## config.mk

```make
export PLATFORM = ihp-sg13g2
export DESIGN_NAME = smvm_send_framer
export DESIGN_NICKNAME = d
export VERILOG_FILES = /design/src/rtl/smvm_pkg.sv /design/src/rtl/smvm_send_framer_axis_out_reg.sv /design/src/rtl/smvm_send_framer.sv
export SDC_FILE = /design/constraint.sdc
export NUM_CORES = 1
export LEC_CHECK = 0
export BUFFER_PORTS_ARGS = -buffer_cell sg13g2_buf_4
export CAP_MARGIN = 5
export CORE_UTILIZATION = 35
export DETAILED_ROUTE_END_ITERATION = 7
export PLACE_DENSITY = 0.65
export SYNTH_ARGS = -nofsm -noshare
export SYNTH_HDL_FRONTEND = slang
export SYNTH_SLANG_ARGS = --single-unit
```

## constraint.sdc

```tcl
create_clock -name clk -period 1.6 [get_ports clk]
set_input_delay 0.24 -clock clk [delete_from_list [all_inputs] [get_ports clk]]
set_output_delay 0.24 -clock clk [all_outputs]
set_load 0.01 [all_outputs]
```

## src/rtl/smvm_pkg.sv

```systemverilog
// Shared types and trailer field layout for the PL->PS send framer.
// Holds the 32-bit word type, the framer state enum and a trailer builder.
package smvm_pkg;

    typedef logic [31:0] word_t;

    typedef enum logic {
        S_DATA  = 1'b0,
        S_TRAIL = 1'b1
    } state_t;

    localparam int TRL_CNT_LSB    = 0;
    localparam int TRL_CNT_MSB    = 14;
    localparam int TRL_FORCED_BIT = 15;
    localparam int TRL_CKS_LSB    = 16;
    localparam int TRL_CKS_MSB    = 31;

    function automatic word_t make_trailer(
        input logic [14:0] cnt,
        input logic        forced,
        input logic [15:0] cks
    );
        word_t w;
        w = '0;
        w[TRL_CNT_MSB:TRL_CNT_LSB] = cnt;
        w[TRL_FORCED_BIT]          = forced;
        w[TRL_CKS_MSB:TRL_CKS_LSB] = cks;
        return w;
    endfunction

endpackage

```

## src/rtl/smvm_send_framer_axis_out_reg.sv

```systemverilog
// Single-entry AXI4-Stream output register with a load/free handshake.
// Ports: load/load_data/load_last in, tready in, tvalid/tdata/tlast/free out.
module axis_out_reg
    import smvm_pkg::*;
(
    input  logic  clk,
    input  logic  rst_n,
    input  logic  load,
    input  word_t load_data,
    input  logic  load_last,
    input  logic  tready,
    output logic  tvalid,
    output word_t tdata,
    output logic  tlast,
    output logic  free
);

    // Free when empty or being drained this cycle; never looks at load.
    assign free = !tvalid || tready;

    always_ff @(posedge clk or negedge rst_n) begin
        if (!rst_n) begin
            tvalid <= 1'b0;
            tdata  <= '0;
            tlast  <= 1'b0;
        end else if (load) begin
            tvalid <= 1'b1;
            tdata  <= load_data;
            tlast  <= load_last;
        end else if (tready) begin
            tvalid <= 1'b0;
        end
    end

endmodule

```

## src/rtl/smvm_send_framer.sv

```systemverilog
// Send-side framer: packs result words into AXIS frames closed by a trailer
// word {checksum, forced, count}. Ports: in_* valid/ready input, m_axis_*
// stream output, send_fifo_almost_full throttle, frames_sent, busy.
// Optional macro SMVM_SEND_CHECKSUM_EN adds the folded XOR checksum field.
module smvm_send_framer
    import smvm_pkg::*;
#(
    parameter int MAX_WORDS = 1024,
    parameter int CNT_W     = 15
) (
    input  logic        clk,
    input  logic        rst_n,
    input  logic        in_valid,
    output logic        in_ready,
    input  logic [31:0] in_data,
    input  logic        in_last,
    input  logic        send_fifo_almost_full,
    output logic [31:0] m_axis_tdata,
    output logic [3:0]  m_axis_tkeep,
    output logic        m_axis_tlast,
    output logic        m_axis_tvalid,
    input  logic        m_axis_tready,
    output logic [15:0] frames_sent,
    output logic        busy
);

    localparam logic [CNT_W:0] MAX_CNT = (CNT_W+1)'(MAX_WORDS);

    state_t           state;
    logic [CNT_W-1:0] word_cnt;
    logic [CNT_W:0]   cnt_next;
    logic             forced;
    logic             free;
    logic             can_load;
    logic             accept;
    logic             trl_load;
    logic             load;
    logic             last_word;
    logic [15:0]      cks_fold;
    word_t            trailer;
    word_t            load_data;

    assign can_load  = free && !send_fifo_almost_full;
    // Held low during reset so nothing is offered to the producer early.
    assign in_ready  = rst_n && (state == S_DATA) && can_load;
    assign accept    = in_valid && in_ready;
    assign trl_load  = (state == S_TRAIL) && can_load;
    assign load      = accept || trl_load;

    assign cnt_next  = {1'b0, word_cnt} + (CNT_W+1)'(1);
    assign last_word = in_last || (cnt_next == MAX_CNT);

    assign trailer   = make_trailer(15'(word_cnt), forced, cks_fold);
    assign load_data = trl_load ? trailer : in_data;

`ifdef SMVM_SEND_CHECKSUM_EN
    word_t cks;

    always_ff @(posedge clk or negedge rst_n) begin
        if (!rst_n) begin
            cks <= '0;
        end else if (trl_load) begin
            cks <= '0;
        end else if (accept) begin
            cks <= cks ^ in_data;
        end
    end

    assign cks_fold = cks[31:16] ^ cks[15:0];
`else
    assign cks_fold = '0;
`endif

    always_ff @(posedge clk or negedge rst_n) begin
        if (!rst_n) begin
            state    <= S_DATA;
            word_cnt <= '0;
            forced   <= 1'b0;
        end else begin
            unique case (state)
                S_DATA: begin
                    if (accept) begin
                        word_cnt <= cnt_next[CNT_W-1:0];
                        if (last_word) begin
                            state  <= S_TRAIL;
                            forced <= !in_last;
                        end
                    end
                end
                S_TRAIL: begin
                    if (trl_load) begin
                        state    <= S_DATA;
                        word_cnt <= '0;
                        forced   <= 1'b0;
                    end
                end
            endcase
        end
    end

    // Counted at the trailer handshake, not at trailer load.
    always_ff @(posedge clk or negedge rst_n) begin
        if (!rst_n) begin
            frames_sent <= '0;
        end else if (m_axis_tvalid && m_axis_tready && m_axis_tlast) begin
            frames_sent <= frames_sent + 16'd1;
        end
    end

    axis_out_reg u_out (
        .clk       (clk),
        .rst_n     (rst_n),
        .load      (load),
        .load_data (load_data),
        .load_last (trl_load),
        .tready    (m_axis_tready),
        .tvalid    (m_axis_tvalid),
        .tdata     (m_axis_tdata),
        .tlast     (m_axis_tlast),
        .free      (free)
    );

    assign m_axis_tkeep = 4'hF;
    assign busy = (state == S_TRAIL) || (word_cnt != '0) || m_axis_tvalid;

endmodule

```

==> results of run 1 <==
## metrics by stage
| stage | worst slack, ns | power [W] | cells |
|---|---|---|---|
| floorplan | 0.378 | 0.00312 | 309 |
| global placement | 0.186 | 0.00366 | 411 |
| detailed placement | 0.131 | 0.00368 | 411 |
| CTS | 0.151 | 0.00495 | 441 |
| global route | 0.0193 | 0.00512 | 441 |
| finish | 0.180 | 0.00489 | 441 |
## routing by layer
layer	wire length, um	track usage (%)
Metal2	5530	14.7
Metal3	5350	10.5
Metal4	153	0
Metal5	0	0
## flip-flops by register name (all words and copies together), names as in the netlist
register	count
state	1
word_cnt	15
u_out.tlast	1
forced	1
frames_sent	16
u_out.tvalid	1
u_out.tdata	32
## report_power, final
part           total [W]  switching, W  internal (W)
clock            0.00126      0.000482      0.000777
sequential       0.00287      0.000173       0.00269
combinational   0.000769      0.000320      0.000448
total            0.00489      0.000976       0.00392
## placed cells by master (no fill, tap or decap)
| cell type | n |
|---|---|
| a21o_1 | 2 |
| a21oi_1 | 2 |
| a221oi_1 | 2 |
| a22oi_1 | 17 |
| and2_1 | 4 |
| and3_1 | 4 |
| buf_1 | 27 |
| buf_2 | 1 |
| buf_4 | 90 |
| buf_8 | 16 |
| dfrbpq_1 | 67 |
| inv_1 | 40 |
| mux2_1 | 2 |
| nand2_1 | 14 |
| nand2b_1 | 3 |
| nand3_1 | 9 |
| nand3b_1 | 1 |
| nand4_1 | 12 |
| nor2_1 | 62 |
| nor2b_1 | 3 |
| nor3_1 | 18 |
| nor4_1 | 5 |
| nor4_2 | 1 |
| o21ai_1 | 8 |
| or2_1 | 2 |
| or3_1 | 1 |
| or4_1 | 2 |
| tiehi | 4 |
| xnor2_1 | 16 |
| xor2_1 | 6 |
## worst min path at each step
stage | to | slack (ns) | startpoint | cells past startpoint
CTS | u_out.tdata[26]$_DFFE_PN0P_ | 0.08 | in_data[26] | 3
detailed placement | frames_sent[15]$_DFFE_PN0P_ | 0.28 | frames_sent[15]$_DFFE_PN0P_ | 1
global route | u_out.tdata[8]$_DFFE_PN0P_ | 0.07 | in_data[8] | 3
global placement | frames_sent[15]$_DFFE_PN0P_ | 0.27 | frames_sent[15]$_DFFE_PN0P_ | 1
floorplan | frames_sent[15]$_DFFE_PN0P_ | 0.29 | frames_sent[15]$_DFFE_PN0P_ | 1
finish | u_out.tdata[13]$_DFFE_PN0P_ | 0.09 | in_data[13] | 3
## layout make-up
class	count	area share (%)
tie cells	4	0.397
clock inverters	13	0.967
flip-flops and latches	67	44.8
clock buffers	17	5.35
inverters	27	2.01
repair buffers	117	20.4
multi-input cells	196	26.0
## logic make-up (layout without fill, tap and decap cells)
logic type      after synthesis  after routing
mux                           2              2
flops                        67             67
other cells                   1              4
simple gates                141            141
xor+xnor                     22             22
buf+inv                      42            174
compound gates               31             31
## worst reg2reg max path, stage delays in order, from the launching register on
cell and delay (ns):
dfrbpq_1 0.22, nand3b_1 0.14, nor3_1 0.20, buf_1 0.19, buf_1 0.20, buf_1 0.20, a22oi_1 0.11, inv_1 0.03
==> impl_metrics.env, run 1 <==
export IMPL_status="finished with violations"
export IMPL_violations="fanout limit"
export IMPL_drv_fanout=1
export IMPL_cts_root_buf="buf_4"
export IMPL_track_usage_pct=6.20
export IMPL_hold_viol_final=0
export IMPL_crit_family="simple AND/OR/NAND/NOR gates"
export IMPL_cp_end_kind="output pin"
export IMPL_max_stage_delay_ns=0.22
export IMPL_synth_seq_area_share_pct=60.2
export IMPL_num_vias=2414
export IMPL_start_util_pct=36.2
export IMPL_ff2ff_path_depth=7
export IMPL_max_slew_margin_rel_pct=87.6
export IMPL_clock_fmax_mhz=704
export IMPL_regArea_mm2=0.00328
export IMPL_insertion_delay_ns=0.33
export IMPL_cts_made_buffers=17
export IMPL_syn_to_final_growth_pct=34.3
export IMPL_crit_slowest_cell="dfrbpq_1"
export IMPL_die_area_mm2=0.0255
export IMPL_multiInputGateArea_mm2=0.00190
export IMPL_fin_util_pct=48.7
export IMPL_ios=94
export IMPL_synth_ff_type="dfrbpq_1"
export IMPL_yosysWarnings=1
export IMPL_drtIter0Drc=140
export IMPL_endpoint="in_ready"
export IMPL_post_cts_resized=0
export IMPL_rows=32
export IMPL_antenna_cells=0
export IMPL_worst_slew_pin_slew_ns=0.310
export IMPL_yosysTopAreaCellShare_pct=60.2
export IMPL_ys_ff_latch=67
export IMPL_gp_congestion=0.543
export IMPL_worstReg2RegEnd="u_out.tdata[25]$_DFFE_PN0P_"
export IMPL_n_tap_cell=0
export IMPL_cp_required_ns=1.36
export IMPL_powerDensity_mw_per_mm2=669
export IMPL_ant_nets=0
export IMPL_critPathKind="flop to output pin"
export IMPL_overflow=0
export IMPL_grt_pass1_vias=2635
export IMPL_cts_setup_buffers=0
export IMPL_ctsHoldBuffers=0
export IMPL_synth_xor_area_share_pct=5.86
export IMPL_finalCritPeriodShare_pct=88.8
export IMPL_placed_area_mm2=0.00686
export IMPL_fin_skew_ns=0.00625
export IMPL_dp_hpwl_mm=8.75
export IMPL_cts_sinks=67
export IMPL_route_detailed_drc=0
export IMPL_synth_area_top_cells="dfrbpq_1 (60%), nor2_1 (8.3%), xnor2_1 (4.3%), a22oi_1 (3.4%), nor3_1 (3.0%)"
export IMPL_crit_start="u_out.tvalid$_DFFE_PN0P_"
export IMPL_start_kind="flop"
export IMPL_avgSynthCellArea_um2=17.8
export IMPL_setup_viol=0
export IMPL_io_buffers=89
export IMPL_crit_path_max_fanout=5
export IMPL_tritoncts="built"
export IMPL_yosysUniqueCellTypes=28
export IMPL_cp_depth=5
export IMPL_grt_pass1_wl_mm=17.7
export IMPL_clk_pin_slew_ns=0.03
export IMPL_yosys_area_top_type="dfrbpq_1"
export IMPL_h_tree_depth=4
export IMPL_yosysMostFrequentCell="dfrbpq_1"
export IMPL_synth_area_mux_share_pct=0.666
export IMPL_path_cells="nor2b_1 -> buf_1 -> nor2_1 -> and3_1 -> buf_4"
export IMPL_fin_crit_ns=1.42
export IMPL_synth_compound_area_share_pct=6.05
export IMPL_nNetsFinal=468
export IMPL_wl_per_cell_um=25.0
export IMPL_fp_dieH_um=160
export IMPL_post_drt_via_cell_ratio=5.47
export IMPL_drive_gt1_share_pct=24.5
export IMPL_fin_hold_ws_ns=0.0945
export IMPL_netlist_area_mm2=0.00545
export IMPL_synth_simple_gate_area_share_pct=22.3
export IMPL_timing_final_max_slew_violations=0
export IMPL_synthCells=306
export IMPL_n_fill_cell=871
export IMPL_antenna_found_initial=0
export IMPL_fin_tns_setup_ns=0
export IMPL_hold_class="input pin to flop"
export IMPL_routed_wl_mm=11.0
export IMPL_rsz0062_at_grt="false"
export IMPL_vdd_ir_drop_max_v=0.0108
export IMPL_first_pass_iters=4
export IMPL_grt_max_degree=17
export IMPL_fin_area_mm2=0.00732
export IMPL_core_area_mm2=0.0150
export IMPL_cap_violations=0
export IMPL_clk_path_buf_depth=2
export IMPL_worst_ep_arrival_time_ns=1.18
export IMPL_cellLeakagePower_nw=532
export IMPL_critPathBufInv=2
export IMPL_r2r_start="state$_DFF_PN0_"
export IMPL_synth_comb_area_leader="simple AND/OR/NAND/NOR gates"
export IMPL_ys_top_cells_by_count="dfrbpq_1 (67), nor2_1 (62), inv_1 (27)"
export IMPL_die_w_um=160
export IMPL_r2r_setup_slack_ns=0.19
Power figures use the tool's default switching activity.
==> run 2, diff against run 1 <==
--- a/config.mk
+++ b/config.mk
@@ -9,7 +9,7 @@
 export CAP_MARGIN = 5
 export CORE_UTILIZATION = 35
 export DETAILED_ROUTE_END_ITERATION = 7
-export PLACE_DENSITY = 0.65
+export PLACE_DENSITY = 0.67
 export SYNTH_ARGS = -nofsm -noshare
 export SYNTH_HDL_FRONTEND = slang
 export SYNTH_SLANG_ARGS = --single-unit
==> constraint.sdc (replaced) <==
create_clock -name clk -period 1.27 [get_ports clk]
set_input_delay 0.1905 -clock clk [delete_from_list [all_inputs] [get_ports clk]]
set_output_delay 0.1905 -clock clk [all_outputs]
set_load 0.01 [all_outputs]
==> impl_metrics.env, run 2 (same netlist as run 1, synthesis figures left out) <==
export IMPL_max_slew_margin_rel_pct=91.0
export IMPL_drtIter0Drc=115
export IMPL_ctsHoldBuffers=0
export IMPL_violations="fanout limit, setup timing"
export IMPL_fin_tns_setup_ns=-0.0216
export IMPL_nNetsFinal=504
export IMPL_track_usage_pct=6.32
export IMPL_setup_ws_ns=-0.0216
export IMPL_cellLeakagePower_nw=510
export IMPL_hold_viol_final=0
export IMPL_critPathBufInv=1
export IMPL_critPathKind="flop to output pin"
export IMPL_insertion_delay_ns=0.33
export IMPL_route_detailed_drc=0
export IMPL_rows=32
export IMPL_fp_dieH_um=160
export IMPL_crit_slowest_cell="dfrbpq_2"
export IMPL_status="finished with violations"
export IMPL_antenna_found_initial=0
export IMPL_grt_pass1_wl_mm=18.2
export IMPL_timing_final_max_slew_violations=0
export IMPL_largest_register_ffs=32
export IMPL_die_area_mm2=0.0255
export IMPL_switching_share_pct=20.1
export IMPL_cp_end_kind="output pin"
export IMPL_routed_wl_mm=11.4
export IMPL_final_common_cell="buf_4"
export IMPL_fin_cells=477
export IMPL_worst_slew_pin_slew_ns=0.225
export IMPL_clk_path_buf_depth=2
export IMPL_vdd_ir_drop_max_v=0.00730
export IMPL_cts_sinks=67
export IMPL_comb_power_share_pct=18.0
export IMPL_path_cells="nor4_2 -> nor2b_2 -> nand4_1 -> buf_4"
export IMPL_cap_violations=0
export IMPL_clock_fmax_mhz=774
export IMPL_hold_class="input pin to flop"
export IMPL_io_buffers=89
export IMPL_crit_path_max_fanout=2
export IMPL_p_switching_w=0.00126
export IMPL_ant_nets=0
export IMPL_drv_fanout=1
export IMPL_fin_crit_ns=1.29
export IMPL_fin_util_pct=51.5
export IMPL_h_tree_depth=4
export IMPL_drive_gt1_share_pct=29.8
export IMPL_max_stage_delay_ns=0.19
export IMPL_top_register="u_out.tdata"
export IMPL_die_w_um=160
export IMPL_wl_metal2_mm=6.25
export IMPL_seq_power_share_pct=56.5
export IMPL_core_area_mm2=0.0150
export IMPL_finalCritPeriodShare_pct=102
export IMPL_post_drt_via_cell_ratio=5.43
export IMPL_n_tap_cell=0
export IMPL_clock_power_share_pct=25.5
export IMPL_placed_cells=434
export IMPL_start_kind="flop"
export IMPL_syn_to_final_growth_pct=42.1
export IMPL_first_pass_iters=4
export IMPL_finalPower_w=0.00627
export IMPL_tritoncts="built"
export IMPL_grt_pass1_vias=2869
export IMPL_largestRegisters="u_out.tdata (32), frames_sent (16), word_cnt (15)"
export IMPL_top_layer_used="Metal4"
export IMPL_intPower_w=0.00501
export IMPL_cp_required_ns=1.08
export IMPL_dp_slack_ns=-0.0132
export IMPL_fin_skew_ns=0.00286
export IMPL_antenna_cells=0
export IMPL_dr_wl_metal3_mm=5.12
export IMPL_cts_made_buffers=17
export IMPL_gp_congestion=0.545
export IMPL_ios=94
export IMPL_setup_viol=1
export IMPL_grt_max_degree=17
export IMPL_crit_family="simple AND/OR/NAND/NOR gates"
export IMPL_powerDensity_mw_per_mm2=809
export IMPL_dp_hpwl_mm=8.89
export IMPL_worst_ep_arrival_time_ns=1.10
export IMPL_final_cell_mix="buf_4 (93), dfrbpq_1 (61), nor2_1 (60), buf_1 (47), inv_1 (40)"
export IMPL_rsz0062_at_grt="true"
export IMPL_cts_root_buf="buf_4"
export IMPL_start_util_pct=36.2
export IMPL_overflow=0
export IMPL_num_vias=2589
export IMPL_metal4WireLength_um=78
export IMPL_clk_pin_slew_ns=0.03
export IMPL_wl_per_cell_um=24.0
-- run 2: changes by cell type in the layout (fill, tap and decap cells not counted), moves of 3 or more --
cell      previous run  this run
nor4_1               5         1
dfrbpq_2             0         6
nor4_2               1         5
buf_2                1        12
buf_1               27        47
dfrbpq_1            67        61
buf_4               90        93
-- run 2: layout make-up --
| class | count | area, um^2 |
|---|---|---|
| tie | 4 | 29.0 |
| sequential | 67 | 3290 |
| multi-input combinational | 196 | 1980 |
| fill | 854 | 7290 |
| clock inverter | 13 | 70.8 |
| timing repair buffer | 153 | 1830 |
| clock buffer | 17 | 392 |
| inverter | 27 | 147 |
-- run 2: worst paths after layout --
check / from / to / slack (ns) / cells after the start
max: word_cnt[11]$_DFFE_PN0P_ / busy / -0.02 / 4
min: in_data[12] / u_out.tdata[12]$_DFFE_PN0P_ / 0.04 / 3
max reg2reg: frames_sent[3]$_DFFE_PN0P_ / frames_sent[13]$_DFFE_PN0P_ / 0.07 / 6
min reg2reg: frames_sent[8]$_DFFE_PN0P_ / frames_sent[8]$_DFFE_PN0P_ / 0.29 / 1
max in group asynchronous: rst_n / frames_sent[4]$_DFFE_PN0P_ / 0.41 / 5
min in group asynchronous: rst_n / u_out.tdata[8]$_DFFE_PN0P_ / 0.33 / 3
-- run 2: power groups by stage --
stage          Combinational [W]  Clock, W  Sequential, W
6_report                 0.00113   0.00160        0.00354
2_1_floorplan           0.000282         0        0.00365
3_5_place_dp             0.00110         0        0.00358
4_1_cts                  0.00113   0.00163        0.00355
3_3_place_gp             0.00108         0        0.00357
5_1_grt                  0.00125   0.00172        0.00357
-- run 2: metal layers --
| layer | GRT usage, % | vias to the layer above |
|---|---|---|
| Metal1 | - | 1410 |
| Metal2 | 15.8 | 1163 |
| Metal3 | 10.1 | 16 |
| Metal4 | 0 | 0 |
| Metal5 | 0 | - |
-- run 2: repair_timing --
| item | CTS | global route |
|---|---|---|
| pin swaps | 3 | 9 |
| setup buffers | 5 | 11 |
| resized for setup | 13 | 16 |
| setup endpoints to repair | 2 | 27 |
-- run 2: per-stage QoR --
| stage | hold slack (ns) | area, um^2 |
|---|---|---|
| 3_5_place_dp | 0.288 | 7070 |
| 4_1_cts | 0.0317 | 7610 |
| 5_1_grt | 0.0192 | 7740 |
| 6_report | 0.0399 | 7740 |
| 3_3_place_gp | 0.275 | 7070 |
| 2_1_floorplan | 0.286 | 5470 |
-- run 2: worst reg2reg max path, delay by kind of cell (launching register included) --
| kind | cells | stage delay [ns] |
|---|---|---|
| xor gates and xnor gates | 1 | 0.09 |
| buffers and inverters | 1 | 0.14 |
| DFF | 1 | 0.22 |
| and+or+nand+nor | 4 | 0.64 |
==> run 3, diff against run 2 <==
--- a/config.mk
+++ b/config.mk
@@ -8,6 +8,7 @@
 export BUFFER_PORTS_ARGS = -buffer_cell sg13g2_buf_4
 export CAP_MARGIN = 5
 export CORE_UTILIZATION = 35
+export CTS_BUF_LIST = sg13g2_buf_8
 export DETAILED_ROUTE_END_ITERATION = 7
 export PLACE_DENSITY = 0.67
 export SYNTH_ARGS = -nofsm -noshare
==> constraint.sdc (replaced) <==
create_clock -name clk -period 1.1 [get_ports clk]
set_input_delay 0.165 -clock clk [delete_from_list [all_inputs] [get_ports clk]]
set_output_delay 0.165 -clock clk [all_outputs]
set_load 0.01 [all_outputs]
==> impl_metrics.env, run 3 (same netlist as run 1, synthesis figures left out) <==
export IMPL_placed_area_mm2=0.00726
export IMPL_start_util_pct=36.2
export IMPL_fin_tns_setup_ns=-0.137
export IMPL_first_pass_iters=4
export IMPL_start_kind="flop"
export IMPL_setup_ws_ns=-0.0423
export IMPL_largest_register_ffs=32
export IMPL_die_area_mm2=0.0255
export IMPL_wl_metal2_mm=6.46
export IMPL_r2r_start="state$_DFF_PN0_"
export IMPL_min_path_cells=3
export IMPL_n_fill_cell=842
export IMPL_metal4WireLength_um=282
export IMPL_final_cell_mix="buf_4 (89), dfrbpq_1 (59), buf_1 (59), nor2_1 (45), inv_1 (40)"
export IMPL_h_tree_depth=4
export IMPL_powerDensity_mw_per_mm2=900
export IMPL_n_tap_cell=0
export IMPL_violations="fanout limit, setup timing"
export IMPL_max_slew_margin_rel_pct=90.9
export IMPL_track_usage_pct=6.52
export IMPL_final_common_cell="buf_4"
export IMPL_routed_wl_mm=12.3
export IMPL_holdPathEnd="u_out.tdata[20]$_DFFE_PN0P_"
export IMPL_largestRegisters="u_out.tdata (32), frames_sent (16), word_cnt (15)"
export IMPL_cap_violations=0
export IMPL_critPathKind="flop to output pin"
export IMPL_nNetsFinal=532
export IMPL_cp_required_ns=0.94
export IMPL_fin_skew_ns=0.00389
export IMPL_crit_path_max_fanout=3
export IMPL_worstHoldStart="in_data[20]"
export IMPL_dp_hpwl_mm=9.32
export IMPL_cts_sinks=67
export IMPL_clk_pin_slew_ns=0.03
export IMPL_antenna_found_initial=0
export IMPL_clock_fmax_mhz=875
export IMPL_route_detailed_drc=0
export IMPL_syn_to_final_growth_pct=51.8
export IMPL_antenna_cells=0
export IMPL_cp_end_kind="output pin"
export IMPL_cts_made_buffers=17
export IMPL_insertion_delay_ns=0.22
export IMPL_fp_dieH_um=160
export IMPL_io_buffers=89
export IMPL_grt_pass1_vias=2860
export IMPL_drive_gt1_share_pct=38.0
export IMPL_worstReg2RegEnd="u_out.tdata[0]$_DFFE_PN0P_"
export IMPL_grt_pass1_wl_mm=18.9
export IMPL_setup_viol=9
export IMPL_worst_ep_arrival_time_ns=0.98
export IMPL_core_area_mm2=0.0150
export IMPL_fin_area_mm2=0.00827
export IMPL_die_w_um=160
export IMPL_worst_slew_pin_slew_ns=0.227
export IMPL_cts_root_buf="buf_8"
export IMPL_status="finished with violations"
export IMPL_drtIter0Drc=89
export IMPL_ios=94
export IMPL_wl_per_cell_um=24.4
export IMPL_finalPower_w=0.00745
export IMPL_r2r_setup_slack_ns=-0.01
export IMPL_cellLeakagePower_nw=485
export IMPL_overflow=0
export IMPL_fin_crit_ns=1.14
export IMPL_clk_path_buf_depth=2
export IMPL_grt_max_degree=17
export IMPL_post_drt_via_cell_ratio=5.44
export IMPL_hold_class="input pin to flop"
export IMPL_timing_final_max_slew_violations=0
export IMPL_drv_fanout=1
export IMPL_rows=32
export IMPL_dr_wl_metal3_mm=5.56
export IMPL_gp_congestion=0.532
export IMPL_num_vias=2747
export IMPL_ff2ff_path_depth=7
export IMPL_ant_nets=0
export IMPL_tritoncts="built"
export IMPL_top_register="u_out.tdata"
export IMPL_hold_viol_final=0
export IMPL_vdd_ir_drop_max_v=0.0158
export IMPL_rsz0062_at_grt="true"
export IMPL_finalCritPeriodShare_pct=104
[run 3: what timing repair did]
item,4_1_cts,5_1_grt
hold buffers,0,0
gates cloned,0,0
pin swaps,9,41
gates resized for setup,22,53
endpoints found under the setup margin,46,49
setup buffers,11,14
[run 3: per-layer routing]
metal | part of all wire (%) | GRT usage [%] | vias to the layer above
Metal4 | 2.3 | 0 | 0
Metal3 | 45 | 11.0 | 50
Metal1 | - | - | 1467
Metal5 | 0 | 0 | -
Metal2 | 53 | 15.7 | 1230
[run 3: through the flow]
step / hold WS (ns) / setup WS [ns] / utilization [%] / cells
after floorplan: 0.262 / -0.0885 / - / 309
final: 0.132 / -0.0423 / 55.0 / 505
after global placement: 0.274 / -0.0923 / 48.3 / 453
after CTS: 0.115 / -0.0623 / 52.6 / 494
after global routing: 0.116 / -0.120 / 55.0 / 505
after detailed placement: 0.280 / -0.161 / 48.3 / 453
[run 3: worst max-delay path by stage]
stage	startpoint	slack (ns)	depth (start not counted)	to
5_1_grt	word_cnt[7]$_DFFE_PN0P_	-0.12	4	busy
3_3_place_gp	rst_n	-0.09	5	frames_sent[15]$_DFFE_PN0P_
6_report	word_cnt[10]$_DFFE_PN0P_	-0.04	4	busy
2_1_floorplan	u_out.tlast$_DFFE_PN0P_	-0.09	5	frames_sent[15]$_DFFE_PN0P_
3_5_place_dp	rst_n	-0.16	8	u_out.tdata[6]$_DFFE_PN0P_
4_1_cts	u_out.tlast$_DFFE_PN0P_	-0.06	6	frames_sent[12]$_DFFE_PN0P_
[run 3: power by group]
| part | internal (W) | switching (W) |
|---|---|---|
| Clock | 0.00116 | 0.000687 |
| Combinational | 0.000846 | 0.000637 |
| Sequential | 0.00393 | 0.000188 |
[run 3: area by class of cell]
class                   count  area, um^2  share of cell area (%)
clock buffers              17         401                    4.85
clock inverters            13        70.8                   0.855
inverters                  27         147                    1.78
multi-input cells         196        2150                    26.0
flip-flops and latches     67        3300                    39.9
tie cells                   4        29.0                   0.351
repair buffers            181        2180                    26.3
[run 3: worst max-delay path, cell delays in order, from the launching register on]
cell and delay, ns:
dfrbpq_2 0.19, nor4_2 0.15, nor2b_2 0.15, nand4_1 0.15
buf_4 0.12
